===== config.mk =====
export PLATFORM = ihp-sg13g2
export DESIGN_NAME = led16_serial_driver
export DESIGN_NICKNAME = d
export VERILOG_FILES = /design/src/rtl/led16_serial_driver.sv
export SDC_FILE = /design/constraint.sdc
export NUM_CORES = 1
export LEC_CHECK = 0
export ABC_AREA = 1
export BUFFER_PORTS_ARGS = -buffer_cell sg13g2_buf_4
export CAP_MARGIN = 20
export CORE_MARGIN = 35
export CORE_UTILIZATION = 59
export CTS_CLUSTER_DIAMETER = 60
export CTS_CLUSTER_SIZE = 6
export DETAILED_ROUTE_END_ITERATION = 8
export PLACE_DENSITY = 0.85
export SETUP_SLACK_MARGIN = 0.02
export SKIP_CTS_REPAIR_TIMING = 1
export SLEW_MARGIN = 20
export SYNTH_ARGS = -nofsm -noshare
export SYNTH_HDL_FRONTEND = slang
export SYNTH_SLANG_ARGS = --single-unit

===== constraint.sdc =====
create_clock -name clk -period 1.4 [get_ports clk]
set_input_delay 0.28 -clock clk [delete_from_list [all_inputs] [get_ports clk]]
set_output_delay 0.28 -clock clk [all_outputs]
set_load 0.1 [all_outputs]

===== src/rtl/led16_serial_driver.sv =====
// Serial shift-out driver for a chain of LED shift registers. A captured pattern
// is clocked out one bit per two ticks, then the outputs are re-enabled.
module led16_serial_driver #(
    parameter int WIDTH     = 16,
    parameter bit MSB_FIRST = 1'b1,
    parameter bit INVERT    = 1'b1
) (
    input  logic             clk,
    input  logic             rst_n,
    input  logic             tick,
    input  logic             start,
    input  logic [WIDTH-1:0] data,
    output logic             busy,
    output logic             done,
    output logic             led_clk,
    output logic             led_do,
    output logic             led_pen,
    output logic             led_clr_n
);

    localparam int CW = (WIDTH > 1) ? $clog2(WIDTH) : 1;
    localparam logic [CW-1:0] LAST = CW'(WIDTH - 1);

    typedef enum logic [1:0] {IDLE, SHIFT_L, SHIFT_H, LATCH} state_t;

    state_t           state_q, state_d;
    logic [WIDTH-1:0] sreg_q, sreg_d;
    logic [CW-1:0]    cnt_q, cnt_d;
    logic             busy_q, busy_d;
    logic             done_q, done_d;
    logic             led_clk_q, led_clk_d;
    logic             led_do_q, led_do_d;
    logic             led_pen_q, led_pen_d;
    logic             led_clr_n_q, led_clr_n_d;

    always_ff @(posedge clk or negedge rst_n) begin
        if (!rst_n) begin
            state_q <= IDLE;
        end else begin
            state_q <= state_d;
        end
    end

    always_comb begin
        state_d = state_q;
        case (state_q)
            IDLE:    if (start) state_d = SHIFT_L;
            SHIFT_L: if (tick)  state_d = SHIFT_H;
            SHIFT_H: if (tick)  state_d = (cnt_q == LAST) ? LATCH : SHIFT_L;
            LATCH:   if (tick)  state_d = IDLE;
            default:            state_d = IDLE;
        endcase
    end

    // Capture in IDLE ignores tick, so a tick coincident with start is not
    // spent on shifting and every frame costs exactly 2*WIDTH+1 ticks.
    always_comb begin
        sreg_d      = sreg_q;
        cnt_d       = cnt_q;
        busy_d      = busy_q;
        done_d      = 1'b0;
        led_clk_d   = led_clk_q;
        led_do_d    = led_do_q;
        led_pen_d   = led_pen_q;
        led_clr_n_d = 1'b1;
        case (state_q)
            IDLE: begin
                if (start) begin
                    sreg_d    = INVERT ? ~data : data;
                    cnt_d     = '0;
                    busy_d    = 1'b1;
                    led_pen_d = 1'b0;
                end
            end
            SHIFT_L: begin
                if (tick) begin
                    led_clk_d = 1'b0;
                    led_do_d  = MSB_FIRST ? sreg_q[WIDTH-1] : sreg_q[0];
                end
            end
            SHIFT_H: begin
                if (tick) begin
                    led_clk_d = 1'b1;
                    sreg_d    = MSB_FIRST ? (sreg_q << 1) : (sreg_q >> 1);
                    if (cnt_q != LAST) cnt_d = cnt_q + CW'(1);
                end
            end
            LATCH: begin
                if (tick) begin
                    led_clk_d = 1'b0;
                    led_pen_d = 1'b1;
                    busy_d    = 1'b0;
                    done_d    = 1'b1;
                end
            end
            default: ;
        endcase
    end

    always_ff @(posedge clk or negedge rst_n) begin
        if (!rst_n) begin
            sreg_q      <= '0;
            cnt_q       <= '0;
            busy_q      <= 1'b0;
            done_q      <= 1'b0;
            led_clk_q   <= 1'b0;
            led_do_q    <= 1'b0;
            led_pen_q   <= 1'b0;
            led_clr_n_q <= 1'b0;
        end else begin
            sreg_q      <= sreg_d;
            cnt_q       <= cnt_d;
            busy_q      <= busy_d;
            done_q      <= done_d;
            led_clk_q   <= led_clk_d;
            led_do_q    <= led_do_d;
            led_pen_q   <= led_pen_d;
            led_clr_n_q <= led_clr_n_d;
        end
    end

    assign busy      = busy_q;
    assign done      = done_q;
    assign led_clk   = led_clk_q;
    assign led_do    = led_do_q;
    assign led_pen   = led_pen_q;
    assign led_clr_n = led_clr_n_q;

endmodule


==> impl_metrics.json, run 1 <==
{
  "status": "completed",
  "syn_inst": 143,
  "setup_tns_ns": 0,
  "fmax_mhz": 941,
  "crit_required_ns": 1.50,
  "cts_sinks": 28,
  "wire_per_inst_um": 24.4,
  "antenna_found_initial": 0,
  "drc": 0,
  "dpl_worst_slack_ns": 0.303,
  "power.density_nw_per_um2": 955,
  "clk_latency_ns": 0.21,
  "layout-drive-gt1-share": 0.330,
  "dr_wl_metal4_um": 151,
  "cp_max_fo": 7,
  "ant_nets": 0,
  "num-fill-cells": 175,
  "metal3WireLength_um": 1820,
  "finalCriticalPeriod_ns": 1.06,
  "tightestPinTransition_ns": 0.222,
  "p_leak_nw": 83.3,
  "crit_slowest_cell": "dfrbpq_1",
  "gp_congestion": 0.493,
  "dpl-instance-area_um2": 2830,
  "cap_violations": 0,
  "rsz0062_at_grt": "no",
  "layout_setup_ws_ns": 0.337,
  "path_clk_slew_ns": 0.07,
  "slew_headroom": 0.911,
  "nNetsFinal": 201,
  "taps": 0,
  "cts_buffers": 5,
  "viasPerCell": 5.85,
  "cts_tree": "built",
  "grt_start_max_net_pins": 9,
  "metal2_length_um": 2390,
  "fin_crit_sh": 0.759,
  "fp.dieH_um": 135,
  "cts_max_level": 2,
  "worstSetupPathType": "reg -> reg",
  "slowest_delay_ns": 0.25,
  "grt_usage": 0.0339,
  "ys_ff_latch": 28,
  "initial_core_util": 0.634,
  "dr.pass1.iters": 4,
  "die_width_um": 135,
  "setup_viol": 0,
  "yosysWarnings": 1,
  "crit_path_start_kind": "register",
  "synth.avg_cell_area_um2": 17.2,
  "wl_um": 4360,
  "floorplan.io_pins": 26,
  "dp_hpwl_um": 3550,
  "core_um2": 3890,
  "synth.net_count": 163,
  "drv_fanout": 0,
  "multiInputGateArea_um2": 951,
  "n_antenna_cell": 0,
  "via_count": 1047,
  "hold_class": "in -> reg",
  "grt_overflow_total": 0,
  "crit_chain": "nor2_2, nand2_2, nand2_2, buf_1, nor2_1, a21oi_2",
  "drtIter0Drc": 57,
  "io_buffers": 25,
  "grt_pass1_vias": 1046,
  "row_count": 16,
  "cp_data_arrival_time_ns": 1.16,
  "hold_viol": 0,
  "power_mw": 2.74,
  "cts_buffer_depth": 2,
  "slew_violations": 0,
  "ir_drop_mv": 5.15,
  "ys_types": 18,
  "crit_path_end_kind": "register",
  "clock-root-buffer": "buf_2",
  "syn_to_final_growth_pct": 16.6,
  "clock_skew_ns": 0.00315,
  "r2r_setup_slack_ns": 0.34,
  "grt_pass1_wl_um": 6620,
  "cp_common_cell": "nand2_2",
  "seqCellArea_um2": 1370,
  "syn_area_um2": 2470,
  "dieArea_um2": 18100,
  "ys_seq_area_frac": 0.556,
  "final_cell_area_um2": 2870
}
==> path summary, 6_finish.rpt <==
check / start / endpoint / cells after the start
hold / removal: data[0] / sreg_q[0] / 2
setup reg to reg: state_q[0] / sreg_q[12] / 6
min in group asynchronous: rst_n / cnt_q[2] / 1
max in group asynchronous: rst_n / led_do / 2
setup / recovery: state_q[0] / sreg_q[12] / 6
hold reg to reg: cnt_q[3] / cnt_q[3] / 2
==> stage by stage <==
step,std cells,util,hold slack [ns]
floorplan,143,-,0.260
global placement,174,0.727,0.269
detailed placement,174,0.727,0.290
CTS,179,0.739,0.202
global route,179,0.739,0.201
finish,179,0.739,0.211
==> cells in the mapped netlist, drive strengths merged <==
library cell / count / area (um^2)
a21o: 2 / 25.4
inv: 7 / 43.5
nand3: 3 / 27.2
tiehi: 1 / 7.26
buf: 6 / 92.5
nand2: 34 / 261
dfrbpq: 28 / 1370
nor2: 21 / 174
a21oi: 16 / 227
nor2b: 3 / 27.2
mux2: 1 / 18.1
o21ai: 20 / 181
nor3: 1 / 9.07
==> cell type report <==
class / count / share of cell area
inverters: 7 / 0.0152
repair buffers: 37 / 0.158
multi-input cells: 101 / 0.331
tie cells: 1 / 0.00253
clock buffers: 5 / 0.0158
flip-flops and latches: 28 / 0.477
==> state kept, by name, summed over array words and instances, names as in the netlist <==
| register | flops |
|---|---|
| led_do | 1 |
| led_clk | 1 |
| sreg_q | 16 |
| busy | 1 |
| cnt_q | 4 |
| led_pen | 1 |
| done | 1 |
| led_clr_n | 1 |
| state_q | 2 |
==> per-layer routing <==
| layer | global-route usage | vias up | share of wire |
|---|---|---|---|
| Metal5 | 0 | - | 0 |
| Metal4 | 0.000751 | 0 | 0.035 |
| Metal3 | 0.0527 | 28 | 0.42 |
| Metal2 | 0.0856 | 459 | 0.55 |
| Metal1 | - | 560 | - |
==> power breakdown <==
part / internal, mW / total, mW / switching, mW
clock network: 0.0719 / 0.225 / 0.153
logic: 0.311 / 0.892 / 0.581
registers: 1.49 / 1.63 / 0.138
total: 1.87 / 2.74 / 0.873
==> worst max-delay path: cells and delay by family, from the launching register on <==
family                 cells  cell delay (ns)
AO/OA/AOI/OAI              1             0.06
AND/OR/NAND/NOR            4             0.41
flip-flops                 1             0.25
buffers and inverters      1             0.22
==> placed cells by master (no fill, tap or decap), types with 4 or more instances in the layout <==
cell	count
nand2_1	30
dfrbpq_1	28
buf_4	25
o21ai_1	20
nor2_1	15
a21oi_2	15
buf_1	9
buf_2	8
inv_1	6
nor2_2	6
nand2_2	4
==> cells by family after synthesis <==
group / after synthesis / share of synthesized area
mux: 1 / 0.00736
buf+inv: 13 / 0.0552
flops: 28 / 0.556
compound gates: 38 / 0.176
other cells: 1 / 0.00294
simple gates: 62 / 0.202
No activity file was read; power rests on OpenSTA's default activity.
==> run 2: changes to the inputs <==
CORE_UTILIZATION = 55   (was 59)
PLACE_DENSITY = 0.8   (was 0.85)
clock period = 1 ns   (was 1.4 ns; I/O delays follow)
==> impl_metrics.json, run 2 (same netlist as run 1, synthesis figures left out) <==
{
  "status": "completed",
  "cts_tree": "built",
  "power_mw": 4.03,
  "grt_start_max_net_pins": 9,
  "final_cell_area_um2": 3020,
  "clock_skew_ns": 0.00507,
  "finalCriticalPeriod_ns": 0.893,
  "r2r_setup_slack_ns": 0.11,
  "io_buffers": 25,
  "grt_usage": 0.0333,
  "crit_path_end_kind": "register",
  "n_antenna_cell": 0,
  "layout_common_cells": "30 x nand2_1, 26 x dfrbpq_1, 26 x buf_4",
  "ant_nets": 0,
  "fin_worst_hold_slack_ns": 0.146,
  "nNetsFinal": 211,
  "viasPerCell": 5.54,
  "drtIter0Drc": 50,
  "cp_max_fo": 8,
  "crit_path_start_kind": "register",
  "clock-root-buffer": "buf_2",
  "fp.dieH_um": 137,
  "core_um2": 4040,
  "cts_max_level": 2,
  "dr.pass1.iters": 4,
  "cts_buffer_depth": 2,
  "regMostFlops": "sreg_q",
  "dieArea_um2": 18800,
  "setup_viol": 0,
  "final_cells": 189,
  "grt_pass1_wl_um": 7180,
  "wl_um": 4500,
  "rr_worst_depth": 6,
  "cp_data_arrival_time_ns": 0.99,
  "gp_congestion": 0.496,
  "hold_class": "in -> reg",
  "via_count": 1048,
  "grt_pass1_vias": 1111,
  "slew_violations": 0,
  "crit_start": "state_q[0]",
  "gr-usage-metal2": 0.0835,
  "antenna_found_initial": 0,
  "largest_registers": "sreg_q: 16 flops, cnt_q: 4 flops, state_q: 2 flops",
  "drv_fanout": 0,
  "layout-drive-gt1-share": 0.344,
  "wire_per_inst_um": 23.8,
  "cts_buffers": 5,
  "taps": 0,
  "fmax_mhz": 1120,
  "p_leak_nw": 82.1,
  "crit_required_ns": 1.09,
  "clk_latency_ns": 0.20,
  "layout_setup_ws_ns": 0.107,
  "dpl-instance-area_um2": 2940,
  "rsz0062_at_grt": "no",
  "grt.busiest_layer": "Metal2",
  "row_count": 16,
  "slew_headroom": 0.908,
  "metal4_usage": 0,
  "die_width_um": 137,
  "mostFrequentLayoutCell": "nand2_1",
  "syn_to_final_growth_pct": 22.5,
  "grt_overflow_total": 0,
  "dp_hpwl_um": 3730,
  "floorplan.io_pins": 26,
  "initial_core_util": 0.611,
  "cp-endpoint": "sreg_q[5]",
  "final_util": 0.749,
  "r2r_end": "sreg_q[5]",
  "dpl_worst_slack_ns": 0.0648,
  "worstSetupPathType": "reg -> reg",
  "cap_violations": 0,
  "largest_reg_flops": 16,
  "hold_viol": 0,
  "dpl.cell_count": 180,
  "drc": 0,
  "ir_drop_mv": 11.0,
  "tightestPinTransition_ns": 0.230,
  "path_clk_slew_ns": 0.08,
  "setup_tns_ns": 0,
  "power.density_nw_per_um2": 1340,
  "worstReg2RegStart": "state_q[0]",
  "cts_sinks": 28,
  "use_metal3": 0.0528,
  "fin_crit_sh": 0.893
}
run 2: critical path: stages, from the launching register on:
cell and delay, ns:
dfrbpq_2 0.22, inv_4 0.04, nand2_2 0.11, buf_1 0.10, buf_1 0.10, o21ai_1 0.13, a21oi_2 0.08
run 2: report_power, final:
part           switching (mW)  internal, mW  total, mW
logic                   0.863         0.589       1.45
clock network           0.210         0.101      0.311
registers               0.180          2.09       2.27
run 2: routing by layer:
metal | routed length [um] | share of wire
Metal2 | 2550 | 0.57
Metal3 | 1890 | 0.42
Metal4 | 56 | 0.012
Metal5 | 0 | 0
run 2: cell type report:
type / count / area, um^2
tie cells: 1 / 7.26
repair buffers: 47 / 599
inverters: 7 / 43.5
clock buffers: 5 / 45.4
multi-input cells: 101 / 951
fillers: 196 / 1010
flip-flops and latches: 28 / 1380
run 2: worst min path at each step:
stage               from         end  slack [ns]  cells past startpoint
2_1_floorplan   cnt_q[3]    cnt_q[3]        0.26                      2
3_3_place_gp    cnt_q[3]    cnt_q[3]        0.27                      2
3_5_place_dp   sreg_q[0]   sreg_q[0]        0.29                      2
4_1_cts          data[0]   sreg_q[0]        0.13                      2
5_1_grt             tick  state_q[0]        0.13                      2
6_report         data[0]   sreg_q[0]        0.15                      2
